$ cat config.mk
export PLATFORM = ihp-sg13g2
export DESIGN_NAME = bcd_countdown_timer
export DESIGN_NICKNAME = d
export VERILOG_FILES = /design/src/rtl/bcd_countdown_timer.sv
export SDC_FILE = /design/constraint.sdc
export NUM_CORES = 1
export LEC_CHECK = 0
export BUFFER_PORTS_ARGS = -buffer_cell sg13g2_buf_2
export CAP_MARGIN = 40
export CORE_UTILIZATION = 58
export CTS_BUF_LIST = sg13g2_buf_8 sg13g2_buf_16
export DETAILED_ROUTE_END_ITERATION = 10
export PLACE_DENSITY = 0.82
export SETUP_SLACK_MARGIN = 0.3
export SKIP_LAST_GASP = 1
export SLEW_MARGIN = 40
export SYNTH_ARGS = -nofsm -noshare
export SYNTH_HDL_FRONTEND = slang
export SYNTH_SLANG_ARGS = --single-unit
export TNS_END_PERCENT = 5
$ cat constraint.sdc
create_clock -name clk -period 3.6 [get_ports clk]
set_clock_uncertainty 0.2 [all_clocks]
set_input_delay 0 -clock clk [delete_from_list [all_inputs] [get_ports clk]]
set_output_delay 0 -clock clk [all_outputs]
set_load 0.02 [all_outputs]
$ cat src/rtl/bcd_countdown_timer.sv
// BCD mm:ss countdown timer with load/start/stop control and a tick-counted alarm.
// Digits and status flags are plain registers, so every output is glitch-free.
module bcd_countdown_timer #(
    parameter int unsigned ALARM_TICKS = 10
) (
    input  logic       clk,
    input  logic       cr,
    input  logic       tick,
    input  logic       load,
    input  logic [3:0] pre_m10,
    input  logic [3:0] pre_m1,
    input  logic [3:0] pre_s10,
    input  logic [3:0] pre_s1,
    input  logic       start,
    input  logic       stop,
    output logic [3:0] m10,
    output logic [3:0] m1,
    output logic [3:0] s10,
    output logic [3:0] s1,
    output logic       running,
    output logic       alarm,
    output logic       done
);

    typedef enum logic [1:0] {IDLE, RUN, PAUSE, EXPIRED} state_t;

    // Alarm leaves EXPIRED on the tick that would make the count reach ALARM_TICKS.
    localparam logic [7:0] ALARM_LAST = 8'(ALARM_TICKS - 1);

    state_t     state;
    logic [7:0] alarm_cnt;
    logic       count_zero;
    logic       last_sec;

    assign count_zero = (m10 == 4'd0) && (m1 == 4'd0) && (s10 == 4'd0) && (s1 == 4'd0);
    // The next decrement lands on 00:00.
    assign last_sec   = (m10 == 4'd0) && (m1 == 4'd0) && (s10 == 4'd0) && (s1 == 4'd1);

    // Out-of-range preset digits saturate to the digit's legal maximum.
    function automatic logic [3:0] clamp(input logic [3:0] d, input logic [3:0] mx);
        return (d > mx) ? mx : d;
    endfunction

    // Whole controller: priority cr > load > stop > start > tick, flags registered with state.
    always_ff @(posedge clk) begin
        if (!cr) begin
            state     <= IDLE;
            m10       <= 4'd0;
            m1        <= 4'd0;
            s10       <= 4'd0;
            s1        <= 4'd0;
            running   <= 1'b0;
            alarm     <= 1'b0;
            done      <= 1'b0;
            alarm_cnt <= 8'd0;
        end else begin
            done <= 1'b0;
            if (load) begin
                m10       <= clamp(pre_m10, 4'd5);
                m1        <= clamp(pre_m1, 4'd9);
                s10       <= clamp(pre_s10, 4'd5);
                s1        <= clamp(pre_s1, 4'd9);
                state     <= IDLE;
                running   <= 1'b0;
                alarm     <= 1'b0;
                alarm_cnt <= 8'd0;
            end else if (stop) begin
                // stop is consumed in every state; it only acts in RUN and EXPIRED
                if (state == RUN) begin
                    state   <= PAUSE;
                    running <= 1'b0;
                end else if (state == EXPIRED) begin
                    state     <= IDLE;
                    alarm     <= 1'b0;
                    alarm_cnt <= 8'd0;
                end
            end else if (start && (state == IDLE || state == PAUSE) && !count_zero) begin
                state   <= RUN;
                running <= 1'b1;
            end else if (tick) begin
                if (state == RUN) begin
                    // Borrow chain; a RUN count is never 00:00 so m10 cannot underflow.
                    if (s1 != 4'd0) begin
                        s1 <= s1 - 4'd1;
                    end else begin
                        s1 <= 4'd9;
                        if (s10 != 4'd0) begin
                            s10 <= s10 - 4'd1;
                        end else begin
                            s10 <= 4'd5;
                            if (m1 != 4'd0) begin
                                m1 <= m1 - 4'd1;
                            end else begin
                                m1  <= 4'd9;
                                m10 <= m10 - 4'd1;
                            end
                        end
                    end
                    if (last_sec) begin
                        state     <= EXPIRED;
                        running   <= 1'b0;
                        alarm     <= 1'b1;
                        done      <= 1'b1;
                        alarm_cnt <= 8'd0;
                    end
                end else if (state == EXPIRED) begin
                    if (alarm_cnt == ALARM_LAST) begin
                        state     <= IDLE;
                        alarm     <= 1'b0;
                        alarm_cnt <= 8'd0;
                    end else begin
                        alarm_cnt <= alarm_cnt + 8'd1;
                    end
                end
            end
        end
    end

endmodule

$ cat ihp-sg13g2_excerpts/config.mk
# Some lines of ihp-sg13g2/config.mk
# The design's config.mk overrides what is set with ?=.
export DONT_USE_CELLS += \
sg13g2_lgcp_1 \
sg13g2_sighold \
sg13g2_slgcp_1 \
sg13g2_dfrbp_2
export CORE_MARGIN ?= 17.5
export PLACE_DENSITY ?= 0.65
export MIN_ROUTING_LAYER    ?= Metal2
export MAX_ROUTING_LAYER    ?= Metal5
$ cat ihp-sg13g2_excerpts/tech.lef
# Some lines of ihp-sg13g2/lef/sg13g2_tech.lef
LAYER Metal1
  TYPE ROUTING ;
  DIRECTION HORIZONTAL ;
  PITCH 0.42 ;
  WIDTH 0.16 ;
END Metal1
LAYER Metal2
  TYPE ROUTING ;
  DIRECTION VERTICAL ;
  PITCH 0.48 ;
  WIDTH 0.20 ;
END Metal2
LAYER Metal3
  TYPE ROUTING ;
  DIRECTION HORIZONTAL ;
  PITCH 0.42 ;
  WIDTH 0.20 ;
END Metal3
LAYER Metal4
  TYPE ROUTING ;
  DIRECTION VERTICAL ;
  PITCH 0.48 ;
  WIDTH 0.20 ;
END Metal4
LAYER Metal5
  TYPE ROUTING ;
  DIRECTION HORIZONTAL ;
  PITCH 0.42 ;
  WIDTH 0.20 ;
END Metal5
# Some lines of ihp-sg13g2/lef/sg13g2_stdcell.lef
SITE CoreSite
  CLASS CORE ;
  SIZE 0.48 BY 3.78 ;
END CoreSite
$ cat ihp-sg13g2_excerpts/setRC.tcl
# Some lines of ihp-sg13g2/setRC.tcl
# Resistance in kohm and capacitance in pF, per um of wire. Final timing uses extracted values instead.
set_layer_rc -layer Metal2 -resistance 2.53519E-03 -capacitance 1.69121E-04
set_layer_rc -layer Metal3 -resistance 1.54329E-03 -capacitance 1.82832E-04
set_layer_rc -layer Metal4 -resistance 6.31424E-04 -capacitance 1.66454E-04
set_layer_rc -layer Metal5 -resistance 6.84051E-04 -capacitance 8.57431E-05
set_wire_rc -signal -resistance 2.07259E-03 -capacitance 1.73072E-04
set_wire_rc -clock -resistance 2.48603E-03 -capacitance 1.44812E-04
$ cat ihp-sg13g2_excerpts/cells.lib
/* Excerpt of the cell library that the flow read, with its values unchanged. It holds, for a
   selection of cell families, the type with the most total area after synthesis of the first run.
   It also covers part of the worst setup path after layout of the first run. Some of that path's
   arcs have their delay table, with only the index points near the path's slews and loads. Of an
   arc's conditions, only those that set its delay on the path are kept. The other tables are
   samples, cut to their first index points. Everything else is left out. */
/* ihp-sg13g2/lib/sg13g2_stdcell_typ_1p20V_25C.lib */
library (sg13g2_stdcell_typ_1p20V_25C) {
  delay_model : table_lookup;
  capacitive_load_unit (1,pf);
  leakage_power_unit : "1pW";
  time_unit : "1ns";
  voltage_unit : "1V";
  input_threshold_pct_fall : 50;
  input_threshold_pct_rise : 50;
  nom_temperature : 25;
  nom_voltage : 1.2;
  output_threshold_pct_fall : 50;
  output_threshold_pct_rise : 50;
  slew_lower_threshold_pct_fall : 20;
  slew_lower_threshold_pct_rise : 20;
  slew_upper_threshold_pct_fall : 80;
  slew_upper_threshold_pct_rise : 80;
  operating_conditions (sg13g2_stdcell_typ_1p20V_25C) {
    process : 1;
    temperature : 25;
    voltage : 1.2;
  }
  power_lut_template (POWER_7x7ds1) {
    variable_1 : input_transition_time;
    variable_2 : total_output_net_capacitance;
  }
  lu_table_template (TIMING_DELAY_7x7ds1) {
    variable_1 : input_net_transition;
    variable_2 : total_output_net_capacitance;
  }
  power_lut_template (passive_POWER_7x1ds1) {
    variable_1 : input_transition_time;
  }
  cell (sg13g2_a21o_1) {
    area : 12.7008;
    pin (X) {
      direction : "output";
      function : "((A1*A2)+B1)";
      timing () {
        related_pin : "A2";
        timing_sense : positive_unate;
        timing_type : combinational;
        when : "!B1";
        cell_fall (TIMING_DELAY_7x7ds1) {
          index_1 ("0.0186, 0.0966");
          index_2 ("0.001, 0.0234");
          values ( \
            "0.100553, 0.165033", \
            "0.131804, 0.196942" \
          );
        }
      }
    }
    pin (A1) {
      direction : "input";
      capacitance : 0.00271758;
    }
    pin (A2) {
      direction : "input";
      capacitance : 0.00280734;
    }
    pin (B1) {
      direction : "input";
      capacitance : 0.00263163;
    }
  }
  cell (sg13g2_a21oi_1) {
    area : 9.072;
    cell_leakage_power : 114.477;
    pin (Y) {
      direction : "output";
      function : "!((A1*A2)+B1)";
    }
    pin (A1) {
      direction : "input";
      capacitance : 0.00301392;
    }
    pin (A2) {
      direction : "input";
      capacitance : 0.00304949;
    }
    pin (B1) {
      direction : "input";
      capacitance : 0.00287829;
    }
  }
  cell (sg13g2_a22oi_1) {
    area : 10.8486;
    pin (Y) {
      direction : "output";
      function : "!((A1*A2)+(B1*B2))";
      timing () {
        related_pin : "B1";
        timing_sense : negative_unate;
        timing_type : combinational;
        when : "(A1 * !A2)";
        cell_rise (TIMING_DELAY_7x7ds1) {
          index_1 ("0.0186, 0.0966");
          index_2 ("0.001, 0.0234, 0.039");
          values ( \
            "0.0570122, 0.189285, 0.279486", \
            "0.0875936, 0.225227, 0.315707" \
          );
        }
      }
    }
    pin (A1) {
      direction : "input";
      capacitance : 0.00310361;
    }
    pin (A2) {
      direction : "input";
      capacitance : 0.00309569;
    }
    pin (B1) {
      direction : "input";
      capacitance : 0.00303787;
    }
    pin (B2) {
      direction : "input";
      capacitance : 0.00301539;
    }
  }
  cell (sg13g2_dfrbpq_1) {
    area : 48.9888;
    cell_leakage_power : 510.516;
    pin (Q) {
      direction : "output";
      function : "IQ";
    }
    pin (CLK) {
      direction : "input";
      capacitance : 0.00276968;
      internal_power () {
        rise_power (passive_POWER_7x1ds1) {
          index_1 ("0.0186, 0.0966");
          values ( \
            "0.0110468, 0.0106605" \
          );
        }
      }
    }
    pin (D) {
      direction : "input";
      capacitance : 0.00141962;
    }
    pin (RESET_B) {
      direction : "input";
      capacitance : 0.00508666;
    }
    ff (IQ,IQN) {
      clear : "RESET_B'";
      clocked_on : "CLK";
      next_state : "D";
    }
  }
  cell (sg13g2_dlygate4sd3_1) {
    area : 16.3296;
    pin (X) {
      direction : "output";
      function : "A";
      timing () {
        related_pin : "A";
        timing_sense : positive_unate;
        timing_type : combinational;
        cell_rise (TIMING_DELAY_7x7ds1) {
          index_1 ("0.0186, 0.0966, 0.174");
          index_2 ("0.001, 0.0234");
          values ( \
            "0.345051, 0.422955", \
            "0.385669, 0.463611", \
            "0.415674, 0.493533" \
          );
        }
        cell_fall (TIMING_DELAY_7x7ds1) {
          index_1 ("0.0186, 0.0966");
          index_2 ("0.001, 0.0234");
          values ( \
            "0.35893, 0.437052", \
            "0.402075, 0.480173" \
          );
        }
      }
    }
    pin (A) {
      direction : "input";
      capacitance : 0.00150175;
    }
  }
  cell (sg13g2_nand2_1) {
    area : 7.2576;
    cell_leakage_power : 81.2456;
    pin (Y) {
      direction : "output";
      function : "!(A*B)";
    }
    pin (A) {
      direction : "input";
      capacitance : 0.00288593;
    }
    pin (B) {
      direction : "input";
      capacitance : 0.00297812;
    }
  }
  cell (sg13g2_nand3_1) {
    area : 9.072;
    pin (Y) {
      direction : "output";
      function : "!(A*B*C)";
      timing () {
        related_pin : "C";
        timing_sense : negative_unate;
        timing_type : combinational;
        cell_fall (TIMING_DELAY_7x7ds1) {
          index_1 ("0.0966, 0.174, 0.3294");
          index_2 ("0.001, 0.0234, 0.039");
          values ( \
            "0.0828929, 0.223763, 0.317191", \
            "0.099889, 0.250183, 0.344842", \
            "0.123249, 0.295429, 0.395541" \
          );
        }
      }
    }
    pin (A) {
      direction : "input";
      capacitance : 0.00287977;
    }
    pin (B) {
      direction : "input";
      capacitance : 0.00300949;
    }
    pin (C) {
      direction : "input";
      capacitance : 0.00297917;
    }
  }
  cell (sg13g2_nor2_1) {
    area : 7.2576;
    cell_leakage_power : 82.9235;
    pin (Y) {
      direction : "output";
      function : "!(A+B)";
      timing () {
        related_pin : "B";
        timing_sense : negative_unate;
        timing_type : combinational;
        cell_rise (TIMING_DELAY_7x7ds1) {
          index_1 ("0.0186, 0.0966");
          index_2 ("0.001, 0.0234");
          values ( \
            "0.0354437, 0.167884", \
            "0.0583183, 0.203188" \
          );
        }
      }
    }
    pin (A) {
      direction : "input";
      capacitance : 0.00304068;
    }
    pin (B) {
      direction : "input";
      capacitance : 0.00291906;
    }
  }
  cell (sg13g2_o21ai_1) {
    area : 9.072;
    cell_leakage_power : 126.64;
    pin (Y) {
      direction : "output";
      function : "!((A1+A2)*B1)";
      internal_power () {
        related_pin : "B1";
        rise_power (POWER_7x7ds1) {
          index_1 ("0.0186, 0.0966, 0.174");
          index_2 ("0.001, 0.0234");
          values ( \
            "0.00172614, 0.00224959", \
            "0.00156982, 0.00200902", \
            "0.00172095, 0.00186158" \
          );
        }
      }
    }
    pin (A1) {
      direction : "input";
      capacitance : 0.00337155;
    }
    pin (A2) {
      direction : "input";
      capacitance : 0.0033406;
    }
    pin (B1) {
      direction : "input";
      capacitance : 0.00320963;
    }
  }
}
After elaboration in Yosys (flattened, before gate mapping) --
Cells that the tools add are included.
Word-level totals: flip-flop bits (word level) 29, output and inout port bits 19, logic and storage cells 141
Cells by class: add/sub/neg operators 5, magnitude comparators 4, equal/unequal tests 17, muxes and demuxes 67, bitwise gates (word level) 3, reductions and logical operators 36
Operators by type and width (number):
- $mux W4 | 33
- $mux W8 | 9
- $mux W2 | 9
- $logic_not A4 Y1 | 4
- $mux W1 | 16
- $ne A2 B2 Y1 const B | 8
- $reduce_bool A4 Y1 | 4
- $sub A4 B1 Y4 const B | 4
- $reduce_and A7 Y1 | 2
- $reduce_and A6 Y1 | 2
- $reduce_bool A3 Y1 | 4
- $reduce_and A5 Y1 | 2
- $reduce_bool A2 Y1 | 5
- $add A8 B1 Y8 const B | 1
- $eq A8 B4 Y1 const B | 1
- $gt A4 B3 Y1 const B | 2
- $gt A4 B4 Y1 const B | 2
- $reduce_and A4 Y1 | 2
- $logic_and A1 B1 Y1 | 6
- $reduce_or A6 Y1 | 1
- $eq A2 B2 Y1 const B | 2
- $eq A4 B1 Y1 const B | 1
- $ne A2 B1 Y1 const B | 2
- $ne A4 B3 Y1 const B | 1
- other kinds (7) | 9

Depth between registers and ports, before layout --
Gate-level depths: netlist of the first run.
word-level depth 9, gate-level depth with buffers 6, gate-level depth less buffers 5

Worst setup path after synthesis of the first run --
Ideal clock, no wire load.
path kind register to register, from register m1[0], to register alarm, library setup time 0.138 ns, data arrival time 1.039 ns, data required time 3.262 ns, setup slack 2.223 ns, cell stages (with the launch flop) 6, path buffers 0, cells stage by stage dfrbpq_1 nor4_1 and2_1 and4_1 o21ai_1 a221oi_1
On the way: cells in the longest elaborated chain, start to end 8
RTL lines:
- from (decl) | RTL line 17 | output logic [3:0] m1,
- from (signal assigned) | RTL line 60 | m1 <= clamp(pre_m1, 4'd9);
- from (signal assigned) | RTL line 92 | m1 <= m1 - 4'd1;
- $logic_not A4 Y1 * | RTL line 35, 37
- $logic_and A1 B1 Y1 * (2 in a row) | RTL line 35, 37
- $logic_and A1 B1 Y1 | RTL line 35 | assign count_zero = (m10 == 4'd0) && (m1 == 4'd0) && (s10 == 4'd0) && (s1 == 4'd0);
- $logic_not A1 Y1 | RTL line 77 | end else if (start && (state == IDLE || state == PAUSE) && !count_zero) begin
- $logic_and A1 B1 Y1 | RTL line 77
- $ne A2 B2 Y1 (no line)
- $reduce_and A7 Y1 (no line) *
- to (signal assigned) | RTL line 74 | alarm <= 1'b0;
- to (signal assigned) | RTL line 102 | alarm <= 1'b1;
- to (signal assigned) | RTL line 109 | alarm <= 1'b0;
- to (decl) | RTL line 21 | output logic alarm,
Every way passes the cells marked *; elsewhere a longest branch is shown, timed or not. A chain may end at the register's enable or synchronous reset.

Worst setup path after layout of the first run --
from input load, to register m10[1]
On the way: cells in the longest elaborated chain, start to end 2
RTL lines:
- from (decl) | RTL line 9 | input logic load,
- $ne A2 B2 Y1 (no line) or $reduce_bool A2 Y1 (tied branches)
- $reduce_and A7 Y1 (no line)
- to (signal assigned) | RTL line 59 | m10 <= clamp(pre_m10, 4'd5);
- to (signal assigned) | RTL line 95 | m10 <= m10 - 4'd1;
- to (decl) | RTL line 16 | output logic [3:0] m10,
Several ways; a longest one is shown, not always the timed one.

The excerpt's cells in the synthesized netlist of the first run --
Instances and area:
- dfrbpq_1 | number 29, area of all instances 1420.7 um2
- o21ai_1 | number 28, area of all instances 254.0 um2
- a21oi_1 | number 20, area of all instances 181.4 um2
- nor2_1 | number 19, area of all instances 137.9 um2
- nand2_1 | number 17, area of all instances 123.4 um2
- nand3_1 | number 9, area of all instances 81.6 um2
- a22oi_1 | number 5, area of all instances 54.2 um2
- a21o_1 | number 3, area of all instances 38.1 um2
- types not in the excerpt (22) | number 97, area of all instances 999.7 um2
- total | number 227, area of all instances 3291.1 um2

Cell delays on the worst setup path of the routed design of the first run --
With extracted wires. A load is pins plus wire; the timer also models wire resistance, so a delay can differ from the table's value at that load.
Launch: path kind input to register, arrival at the input port 0.0000 ns
Arcs:
- dlygate4sd3_1 | timing arc A to X, edges rise to rise, wire delay to the input 0.0000 ns, slew at the input 0.0001 ns, fanout 1, load capacitance 0.0040 pF, arc delay 0.3458 ns, arrival at the output 0.3459 ns
- buf_2 | timing arc A to X, edges rise to rise, wire delay to the input 0.0000 ns, slew at the input 0.0380 ns, fanout 8, load capacitance 0.0483 pF, arc delay 0.1375 ns, arrival at the output 0.4834 ns
- nand2b_1 | timing arc B to Y, edges rise to fall, wire delay to the input 0.0005 ns, slew at the input 0.1052 ns, fanout 2, load capacitance 0.0103 pF, arc delay 0.1078 ns, arrival at the output 0.5917 ns
- nor2_1 | timing arc B to Y, edges fall to rise, wire delay to the input 0.0000 ns, slew at the input 0.0779 ns, fanout 3, load capacitance 0.0173 pF, arc delay 0.1562 ns, arrival at the output 0.7480 ns
- nand3_1 | timing arc C to Y, edges rise to fall, wire delay to the input 0.0001 ns, slew at the input 0.1615 ns, fanout 1, load capacitance 0.0022 pF, arc delay 0.1048 ns, arrival at the output 0.8529 ns
- dlygate4sd3_1 | timing arc A to X, edges fall to fall, wire delay to the input 0.0000 ns, slew at the input 0.0539 ns, fanout 2, load capacitance 0.0096 pF, arc delay 0.4084 ns, arrival at the output 1.2613 ns
- a21o_1 | timing arc A2 to X, edges fall to fall, wire delay to the input 0.0001 ns, slew at the input 0.0559 ns, fanout 1, load capacitance 0.0073 pF, arc delay 0.1336 ns, arrival at the output 1.3949 ns
- a22oi_1 | timing arc B1 to Y, edges fall to rise, wire delay to the input 0.0001 ns, slew at the input 0.0402 ns, fanout 1, load capacitance 0.0025 pF, arc delay 0.0744 ns, arrival at the output 1.4694 ns
- dlygate4sd3_1 | timing arc A to X, edges rise to rise, wire delay to the input 0.0000 ns, slew at the input 0.0640 ns, fanout 1, load capacitance 0.0016 pF, arc delay 0.3707 ns, arrival at the output 1.8401 ns
End of the path: data arrival time 1.8401 ns, data required time 3.4518 ns, setup slack 1.6118 ns

==> results_dict.tcl, run 1 <==
set metrics [dict create \
    outcome "complete, no violations" \
    fin_crit_sh_pct 55.23 \
    rows 19 \
    tap_cells 0 \
    final-hold-violation-count 0 \
    die-area_mm2 0.01217 \
    postPlaceCellArea_mm2 0.003870 \
    drv.max_cap_violation_count 0 \
    clock_tree_from_tritoncts "done" \
    ctsHoldBuffers 28 \
    setup_total_negative_slack_ns 0 \
    die_y_um 110.3 \
    drt.antenna.violating_nets 0 \
    routed_via_density 6.243 \
    cp_max_fo 8 \
    cts_num_sinks 29 \
    synthTopCellsByCount "dfrbpq_1, o21ai_1, a21oi_1, nor2_1, nand2_1" \
    worst-endpoint-required_ns 3.45 \
    syn-cell-area_mm2 0.003291 \
    peak_vdd_ir_mv 2.351 \
    num_io_pins 41 \
    num_antenna_cells 0 \
    cellPowerDensity_mw_per_mm2 183.4 \
    post_cts_resized 0 \
    worst_setup_start_kind "input pin" \
    post_route_cells_drive_above_1_share_pct 15.73 \
    post_drt_wl_per_cell_um 24.88 \
    postSynthRegisterBits 29 \
    cts_htree_levels 3 \
    grt_antenna_before_repair 0 \
    synth_cells 227 \
    unrepaired_setup_endpoints_after_global_routing "no" \
    buffer_ports.inserted 40 \
    drt_iter0_markers 196 \
    synth_ff_type "dfrbpq_1" \
    drt_first_pass_iters 4 \
    reported_leakage_power_uw 0.08796 \
    cts-root-buf "buf_8" \
    route.final.wire_length_um 8386 \
    report.final.slew_viol_count 0 \
    length_of_routed_wiring_on_metal2_um 4277 \
    synth.avg_cell_area_um2 14.50 \
    worst-slew-pin-transition_ns 0.4032 \
    sequential_share_of_the_synthesized_area_pct 43.17 \
    hold_class "input pin to flop" \
    vias_in_the_first_global_route 2059 \
    final_core_util_pct 84.72 \
    drv_fanout 0 \
    ys_types 30 \
    clock_insertion_delay_at_the_later_pin_of_the_skew_report_ns 0.17 \
    yosysTopAreaCellShare_pct 43.17 \
    clock_buffer_count_from_cts 9 \
    relSlewSlack_pct 83.92 \
    leading_cell_type_by_number_of_instances_after_synthesis "dfrbpq_1" \
    cts_setup_buffers 0 \
    final.min_clock_period_ns 1.988 \
    grt_pass1_wl_um 13240 \
    max_freq_mhz 503.0 \
    metal4_layer_wire_length_in_the_routed_design_um 825 \
    die_width_um 110.3 \
    finalSetupViolCount 0 \
    yosys_warnings 1 \
    wl_metal3_um 3282 \
    num-nets-final 358 \
    vias 2104 \
    gr-usage-all-layers_pct 9.943 \
    worst-endpoint-arrival_ns 1.84 \
    cts-root-to-sink-buffers 2 \
    hpwl_um 5364 \
    synth_top_area_cells "dfrbpq_1, o21ai_1, a21oi_1" \
    crit_path_end_kind "flop" \
    post-synth-top-area-cell "dfrbpq_1" \
    gp_routability_congestion 0.5282 \
    clk_transition_reported_paths_ns 0.03 \
    grt_max_degree 9 \
    setup.worst_path.class "input pin to flop" \
    grt.overflow.total 0 \
    finalInstanceArea_mm2 0.004556 \
    flow.area_growth_from_synthesis_pct 38.42 \
    initial_utilization_pct 61.20 \
    coreArea_mm2 0.005378 \
    drt_drc_violations_left 0 \
]
==> stage by stage <==
step / hold WS (ns) / cells / setup slack (ns) / power, uW
after CTS: 0.01986 / 337 / 1.663 / 832.3
after global routing: 0.09106 / 337 / 1.480 / 861.5
after floorplan: -0.09494 / 255 / 2.223 / 501.1
final: 0.05045 / 337 / 1.612 / 835.7
after global placement: -0.01991 / 297 / 2.061 / 528.3
after detailed placement: -0.01597 / 297 / 1.992 / 529.8
==> final timing paths <==
| kind | from | endpoint | slack [ns] | cells past startpoint |
|---|---|---|---|---|
| min | stop | state[1]$_SDFFE_PP0P_ | 0.05 | 5 |
| min reg2reg | alarm$_SDFFE_PP0P_ | alarm$_SDFFE_PP0P_ | 0.11 | 2 |
| max reg2reg | state[0]$_SDFFE_PP0P_ | s10[1]$_SDFFE_PN0P_ | 1.62 | 6 |
| max | load | m10[1]$_SDFFE_PN0P_ | 1.61 | 9 |
==> kinds of logic (layout without fill, tap and decap cells) <==
group                  Yosys count  after routing  share of synthesized area (%)
other                            1             29                         0.2205
AO/OA/AOI/OAI                   62             62                          18.68
AND/OR/NAND/NOR                110            110                          31.37
multiplexers                     2              2                          1.103
flip-flops                      29             29                          43.17
XOR/XNOR                         5              5                          2.205
buffers and inverters           18            100                          3.253
==> final cells by class <==
| class | instances | area (um2) |
|---|---|---|
| multi-input cells | 179 | 1756 |
| clock buffers | 9 | 212.3 |
| fillers | 188 | 821.9 |
| clock inverters | 3 | 16.33 |
| tie cells | 29 | 210.5 |
| inverters | 14 | 76.20 |
| repair buffers | 74 | 863.7 |
| flip-flops and latches | 29 | 1421 |
==> worst max-delay path, stage by stage <==
cell           delay (ns)
dlygate4sd3_1        0.35
buf_2                0.14
nand2b_1             0.11
nor2_1               0.16
nand3_1              0.10
dlygate4sd3_1        0.41
a21o_1               0.13
a22oi_1              0.07
dlygate4sd3_1        0.37
==> routing by layer <==
metal,vias up,global-route usage (%),part of all wire (%)
Metal2,928,27.43,51
Metal5,-,0,0
Metal3,143,13.17,39
Metal4,2,1.267,9.8
Metal1,1031,-,-
==> registers in the layout, indices dropped and copies added, names as in the netlist <==
register and count:
m10 4, s10 4, running 1, alarm_cnt 8
state 2, m1 4, s1 4, alarm 1
done 1
==> layout by cell type, fill, tap and decap left out, types with 4 or more instances in the layout <==
cell           netlist  routed
nand4_1              4       4
nor4_1               7       7
nand2b_1             8       8
a22oi_1              5       5
tiehi                1      29
buf_1                3       6
nand2_1             17      17
dfrbpq_1            29      29
a21oi_1             20      20
nor3_1              12      12
a221oi_1             6       6
nor2b_1             10      10
buf_8                0       9
nor2_1              19      19
inv_1               14      17
o21ai_1             28      28
or2_1                9       9
dlygate4sd3_1        0      28
buf_2                1      40
nand3_1              9       9
==> where the power goes <==
part | total (uW) | internal [uW] | switching, uW
combinational | 94.9 | 44.8 | 50.1
sequential | 457 | 448 | 9.47
clock | 283 | 185 | 98.1
Note: power is estimated with default switching activity, not from simulation.
==> run 2, diff against run 1 <==
--- a/config.mk
+++ b/config.mk
@@ -5,12 +5,13 @@
 export SDC_FILE = /design/constraint.sdc
 export NUM_CORES = 1
 export LEC_CHECK = 0
+export ABC_AREA = 1
 export BUFFER_PORTS_ARGS = -buffer_cell sg13g2_buf_2
 export CAP_MARGIN = 40
-export CORE_UTILIZATION = 58
+export CORE_UTILIZATION = 50
 export CTS_BUF_LIST = sg13g2_buf_8 sg13g2_buf_16
 export DETAILED_ROUTE_END_ITERATION = 10
-export PLACE_DENSITY = 0.82
+export PLACE_DENSITY = 0.74
 export SETUP_SLACK_MARGIN = 0.3
 export SKIP_LAST_GASP = 1
 export SLEW_MARGIN = 40
==> constraint.sdc (replaced) <==
create_clock -name clk -period 1.6 [get_ports clk]
set_clock_uncertainty 0.2 [all_clocks]
set_input_delay 0 -clock clk [delete_from_list [all_inputs] [get_ports clk]]
set_output_delay 0 -clock clk [all_outputs]
set_load 0.02 [all_outputs]
==> run 2 against run 1 <==
Compared with the run above:
- the flow now finishes with violations (hold timing)
- critical path type is now flop to flop
- synthesized area grew 0.44%
- global-route usage is 2.4 points lower
- core utilization is 13 points lower
- critical path depth is the same
==> results_dict.tcl, run 2 <==
set metrics [dict create \
    grt_pass1_wl_um 11560 \
    clock_tree_from_tritoncts "done" \
    postPlaceCellArea_mm2 0.003886 \
    final_core_util_pct 71.74 \
    route.top_layer_used "Metal4" \
    grt_antenna_before_repair 0 \
    worst-endpoint-arrival_ns 1.20 \
    power.share.switching_pct 21.54 \
    crit_path_end_kind "flop" \
    hold_slack_ns -0.1484 \
    seqPwrFrac_pct 52.6 \
    post_route_cells_drive_above_1_share_pct 23.66 \
    wl_metal3_um 2804 \
    routed_via_density 5.333 \
    yosys_warnings 1 \
    post_drt_wl_per_cell_um 19.22 \
    clock_insertion_delay_at_the_later_pin_of_the_skew_report_ns 0.17 \
    gr-usage-all-layers_pct 7.540 \
    largest_reg_flops 8 \
    leading_cell_type_by_number_of_instances_after_synthesis "nand2_1" \
    setup.worst_path.class "flop to flop" \
    vias_in_the_first_global_route 2054 \
    tap_cells 0 \
    ys_types 26 \
    reported_leakage_power_uw 0.1401 \
    worst_setup_start_kind "flop" \
    finalSetupViolCount 0 \
    report.final.slew_viol_count 0 \
    gp_routability_congestion 0.5106 \
    cts-root-buf "buf_8" \
    failed_checks "hold timing" \
    postSynthRegisterBits 29 \
    final-hold-violation-count 6 \
    sequential_share_of_the_synthesized_area_pct 42.98 \
    peak_vdd_ir_mv 3.532 \
    metal4_layer_wire_length_in_the_routed_design_um 352 \
    drt_first_pass_iters 4 \
    fin_crit_sh_pct 85.27 \
    rows 21 \
    flow.area_growth_from_synthesis_pct 38.91 \
    synth_top_area_cells "dfrbpq_1, nand2_1, a21oi_1" \
    worst-endpoint-required_ns 1.44 \
    outcome "finished with violations" \
    clk_transition_reported_paths_ns 0.03 \
    largest-register "alarm_cnt" \
    cellPowerDensity_mw_per_mm2 443.3 \
    die-area_mm2 0.01353 \
    hpwl_um 5086 \
    clock_power_share_pct 31.3 \
    route.final.wire_length_um 7151 \
    grt.overflow.total 0 \
    drv.max_cap_violation_count 0 \
    cts_num_sinks 29 \
    initial_utilization_pct 51.64 \
    num_antenna_cells 0 \
    yosysTopAreaCellShare_pct 42.98 \
    cts-root-to-sink-buffers 2 \
    vias 1984 \
    p_switching_uw 438.6 \
    die_width_um 116.3 \
    max_freq_mhz 733.0 \
    cts_htree_levels 3 \
    coreArea_mm2 0.006401 \
    synth_ff_type "dfrbpq_1" \
    relSlewSlack_pct 87.44 \
    drt_drc_violations_left 0 \
    die_y_um 116.3 \
    ctsHoldBuffers 15 \
    setup_total_negative_slack_ns 0 \
    cell_internal_pwr_uw 1597 \
    pre_cts_slack_ns 0.1486 \
    drt_iter0_markers 120 \
    unrepaired_setup_endpoints_after_global_routing "yes" \
    drt.antenna.violating_nets 0 \
    clock_buffer_count_from_cts 9 \
    length_of_routed_wiring_on_metal2_um 3994 \
    synth.avg_cell_area_um2 12.96 \
    finalInstanceArea_mm2 0.004592 \
    combinational_share_of_power_pct 16.1 \
    synthTopCellsByCount "nand2_1, nor2_1, inv_1, a21oi_1, dfrbpq_1" \
    num-nets-final 393 \
    post-synth-top-area-cell "dfrbpq_1" \
    num-fill-cells 323 \
    syn-cell-area_mm2 0.003306 \
    drv_fanout 0 \
    num_io_pins 41 \
    synth_cells 255 \
    final.setup.worst_slack_ns 0.2357 \
    grt_max_degree 9 \
    layout.cells.most_common "buf_2" \
    final.min_clock_period_ns 1.364 \
    buffer_ports.inserted 40 \
    final_cell_mix "buf_2, nand2_1, inv_1, nor2_1, tiehi" \
    worst-slew-pin-transition_ns 0.3149 \
    hold_class "input pin to flop" \
    cp_max_fo 6 \
]
[run 2: changes by cell type in the layout (fill, tap and decap cells not counted), sizes merged, moves of 5 or more]
cell and change:
a21oi +13, o21ai -8, nor2 +22, inv +19
buf +20, or2 -10, a221oi -6, nand2b -5
nor4 -8, nor2b -5, dlygate4sd3 -13, nand2 +27
[run 2: stage by stage]
stage          total power (uW)  cells  hold slack, ns
2_1_floorplan              1244    283         -0.1129
3_3_place_gp               1333    326        0.005660
3_5_place_dp               1337    326        0.005549
4_1_cts                    2027    360         -0.1567
5_1_grt                    2121    372         -0.1529
6_report                   2036    372         -0.1484
[run 2: cell type report]
| type | count | area (um2) | share of cell area [%] |
|---|---|---|---|
| Multi-Input combinational cell | 188 | 1718 | 37.42 |
| Sequential cell | 29 | 1432 | 31.17 |
| Timing Repair Buffer | 81 | 814.7 | 17.74 |
| Clock buffer | 9 | 212.3 | 4.623 |
| Tie cell | 29 | 210.5 | 4.583 |
| Inverter | 33 | 188.7 | 4.109 |
| Clock inverter | 3 | 16.33 | 0.3556 |
[run 2: repair_timing]
action,in CTS,in global routing
pin swaps,7,13
setup buffers,7,12
hold endpoints to repair,17,6
gates resized for setup,11,14
endpoints found under the setup margin,19,24
[run 2: layer usage]
metal	vias to the layer above	global-route usage [%]
Metal5	-	0
Metal2	862	21.10
Metal3	62	10.48
Metal4	0	0
Metal1	1060	-
[run 2: kinds of logic after synthesis]
family | after synthesis | share of synthesized area [%]
other | 1 | 0.2195
buffers and inverters | 37 | 6.806
XOR/XNOR | 5 | 2.195
AO/OA/AOI/OAI | 56 | 16.02
flip-flops | 29 | 42.98
AND/OR/NAND/NOR | 127 | 31.78
[run 2: critical path, stage by stage, from the launching register on]
cell and delay (ns):
dfrbpq_2 0.19, nor2_2 0.06, nand3_1 0.12, nor2_2 0.10, nand4_1 0.15, nand2_2 0.10, nand2_2 0.11, buf_2 0.12
nand2_2 0.04, a21oi_1 0.06
[run 2: path summary, 6_finish.rpt]
| path | from | end | slack (ns) | cells after the start |
|---|---|---|---|---|
| worst min register to register | alarm$_SDFFE_PP0P_ | alarm$_SDFFE_PP0P_ | 0.09 | 2 |
| worst max-delay path | s10[1]$_SDFFE_PN0P_ | alarm_cnt[4]$_SDFFE_PP0P_ | 0.24 | 9 |
| worst min-delay path | cr | m10[1]$_SDFFE_PN0P_ | -0.15 | 3 |
| worst max register to register | s10[1]$_SDFFE_PN0P_ | alarm_cnt[4]$_SDFFE_PP0P_ | 0.24 | 9 |
[run 2: power by group through the flow]
| stage | clock network [uW] | registers (uW) | logic (uW) |
|---|---|---|---|
| after floorplan | 0 | 1090 | 154 |
| after global placement | 0 | 1070 | 260 |
| after detailed placement | 0 | 1070 | 264 |
| after CTS | 653 | 1070 | 305 |
| after global routing | 683 | 1070 | 363 |
| final | 638 | 1070 | 327 |
==> run 3, diff against run 2 <==
--- a/config.mk
+++ b/config.mk
@@ -12,6 +12,7 @@
 export CTS_BUF_LIST = sg13g2_buf_8 sg13g2_buf_16
 export DETAILED_ROUTE_END_ITERATION = 10
 export PLACE_DENSITY = 0.74
+export REMOVE_ABC_BUFFERS = 1
 export SETUP_SLACK_MARGIN = 0.3
 export SKIP_LAST_GASP = 1
 export SLEW_MARGIN = 40
==> run 3 against run 2 <==
Compared with the run above:
- the run now ends clean
- clock power about the same
- design area up 5.1%
- critical path depth unchanged
- largest power group unchanged
==> results_dict.tcl, run 3 (same netlist as run 2, synthesis figures left out) <==
set metrics [dict create \
    outcome "complete, no violations" \
    clock_insertion_delay_at_the_later_pin_of_the_skew_report_ns 0.17 \
    final_cell_mix "buf_2, nand2_1, inv_1, buf_1, tiehi" \
    die-area_mm2 0.01353 \
    cell_internal_pwr_uw 1612 \
    flow.area_growth_from_synthesis_pct 46.05 \
    num_io_pins 41 \
    grt.overflow.total 0 \
    drt.antenna.violating_nets 0 \
    setup_total_negative_slack_ns 0 \
    grt_antenna_before_repair 0 \
    initial_utilization_pct 51.64 \
    num-fill-cells 300 \
    tap_cells 0 \
    globalRoutemetal2Util_pct 23.03 \
    grt_use_metal3_pct 10.30 \
    busiest_layer "Metal2" \
    cts_htree_levels 3 \
    regToRegEndpoint "alarm_cnt[2]$_SDFFE_PP0P_" \
    grt_pass1_wl_um 12070 \
    drv_fanout 0 \
    hpwl_um 5259 \
    buffer_ports.inserted 40 \
    final-hold-violation-count 0 \
    routed_via_density 5.338 \
    hold_class "input pin to flop" \
    num_antenna_cells 0 \
    clk_transition_reported_paths_ns 0.03 \
    die_width_um 116.3 \
    cellPowerDensity_mw_per_mm2 426.7 \
    rows 21 \
    worst-endpoint-required_ns 1.44 \
    hold_path_startpoint "load" \
    cp_max_fo 6 \
    vias 2087 \
    max_freq_mhz 753.9 \
    relSlewSlack_pct 91.92 \
    num-nets-final 412 \
    post_route_cells_drive_above_1_share_pct 22.76 \
    post_drt_wl_per_cell_um 19.59 \
    largest_reg_flops 8 \
    clock_buffer_count_from_cts 9 \
    reg2reg_depth 9 \
    route.final.wire_length_um 7661 \
    cts-root-buf "buf_8" \
    r2r_start "s10[1]$_SDFFE_PN0P_" \
    p_switching_uw 447.9 \
    drt_iter0_markers 137 \
    largest-register "alarm_cnt" \
    reported_leakage_power_uw 0.1311 \
    clock_power_share_pct 30.9 \
    power.share.switching_pct 21.74 \
    drt_drc_violations_left 0 \
    drv.max_cap_violation_count 0 \
    combinational_share_of_power_pct 17.1 \
    rrSetupSlack_ns 0.27 \
    grt.metal4_usage_pct 0.1747 \
    grt_max_degree 9 \
    final_core_util_pct 75.43 \
    worst-endpoint-arrival_ns 1.17 \
    report.final.slew_viol_count 0 \
    setup.worst_path.class "flop to flop" \
    finalSetupViolCount 0 \
    layout.cells.most_common "buf_2" \
    pre_cts_slack_ns 0.1450 \
    seqPwrFrac_pct 51.9 \
    final.setup.worst_slack_ns 0.2736 \
    peak_vdd_ir_mv 4.483 \
    die_y_um 116.3 \
    gp_routability_congestion 0.5028 \
    fin_crit_sh_pct 82.90 \
    final.min_clock_period_ns 1.326 \
    vias_in_the_first_global_route 2011 \
    drt_first_pass_iters 4 \
    gr-usage-all-layers_pct 7.937 \
    worst_hold_path.endpoint "m10[0]$_SDFFE_PN0P_" \
    timing.hold.worst_path_depth 4 \
    cts_num_sinks 29 \
    worst-slew-pin-transition_ns 0.2027 \
    crit_path_end_kind "flop" \
    coreArea_mm2 0.006401 \
    cts-root-to-sink-buffers 2 \
    clock_tree_from_tritoncts "done" \
    worst_setup_start_kind "flop" \
    unrepaired_setup_endpoints_after_global_routing "yes" \
]
## run 3: per-layer routing
| metal | wire length [um] | part of all wire (%) | up-vias |
|---|---|---|---|
| Metal1 | - | - | 1103 |
| Metal2 | 4403 | 57 | 907 |
| Metal3 | 2855 | 37 | 77 |
| Metal4 | 402 | 5.2 | 0 |
| Metal5 | 0 | 0 | - |
## run 3: through the flow
| step | power [uW] | hold slack (ns) | instances | area (um2) |
|---|---|---|---|---|
| floorplan | 1239 | -0.1129 | 279 | 3471 |
| global placement | 1333 | 0.007569 | 327 | 3892 |
| detailed placement | 1339 | 0.004207 | 327 | 3892 |
| CTS | 2044 | 0.0005766 | 376 | 4679 |
| global route | 2149 | 0.01700 | 391 | 4828 |
| finish | 2060 | 0.01604 | 391 | 4828 |
## run 3: worst max path at each step
stage                              start                        end  slack [ns]
3_3_place_gp          m1[0]$_SDFFE_PN0P_  alarm_cnt[6]$_SDFFE_PP0P_        0.19
3_5_place_dp          m1[0]$_SDFFE_PN0P_  alarm_cnt[5]$_SDFFE_PP0P_        0.14
2_1_floorplan         m1[0]$_SDFFE_PN0P_  alarm_cnt[6]$_SDFFE_PP0P_        0.24
4_1_cts              s10[0]$_SDFFE_PN0P_  alarm_cnt[5]$_SDFFE_PP0P_        0.29
5_1_grt        alarm_cnt[0]$_SDFFE_PP0P_         alarm$_SDFFE_PP0P_        0.19
6_report             s10[1]$_SDFFE_PN0P_  alarm_cnt[2]$_SDFFE_PP0P_        0.27
## run 3: what timing repair did
item,4_1_cts,5_1_grt
setup endpoints to repair,19,25
setup buffers,10,15
pin swaps,9,15
gates resized for setup,12,13
hold endpoints to repair,18,0
hold buffers,27,0
## run 3: power groups by stage
stage / logic (uW) / clock network (uW) / registers, uW
6_report: 353 / 637 / 1070
5_1_grt: 389 / 687 / 1070
4_1_cts: 326 / 649 / 1070
3_5_place_dp: 266 / 0 / 1070
3_3_place_gp: 261 / 0 / 1070
2_1_floorplan: 149 / 0 / 1090
## run 3: area by class of cell
class | instances | area (um2) | area share (%)
Multi-Input combinational cell | 188 | 1715 | 35.51
Clock buffer | 9 | 212.3 | 4.397
Inverter | 33 | 188.7 | 3.908
Tie cell | 29 | 210.5 | 4.359
Clock inverter | 3 | 16.33 | 0.3382
Timing Repair Buffer | 100 | 1054 | 21.83
Sequential cell | 29 | 1432 | 29.65
## run 3: critical path, stage by stage, from the launching register on
cell and delay (ns):
dfrbpq_2 0.18, nor2_2 0.07, nand3_1 0.14, nor2_2 0.11, nand4_1 0.12, nand2_2 0.07
nand2_2 0.10, buf_2 0.11, nand2_1 0.03, a21oi_1 0.05
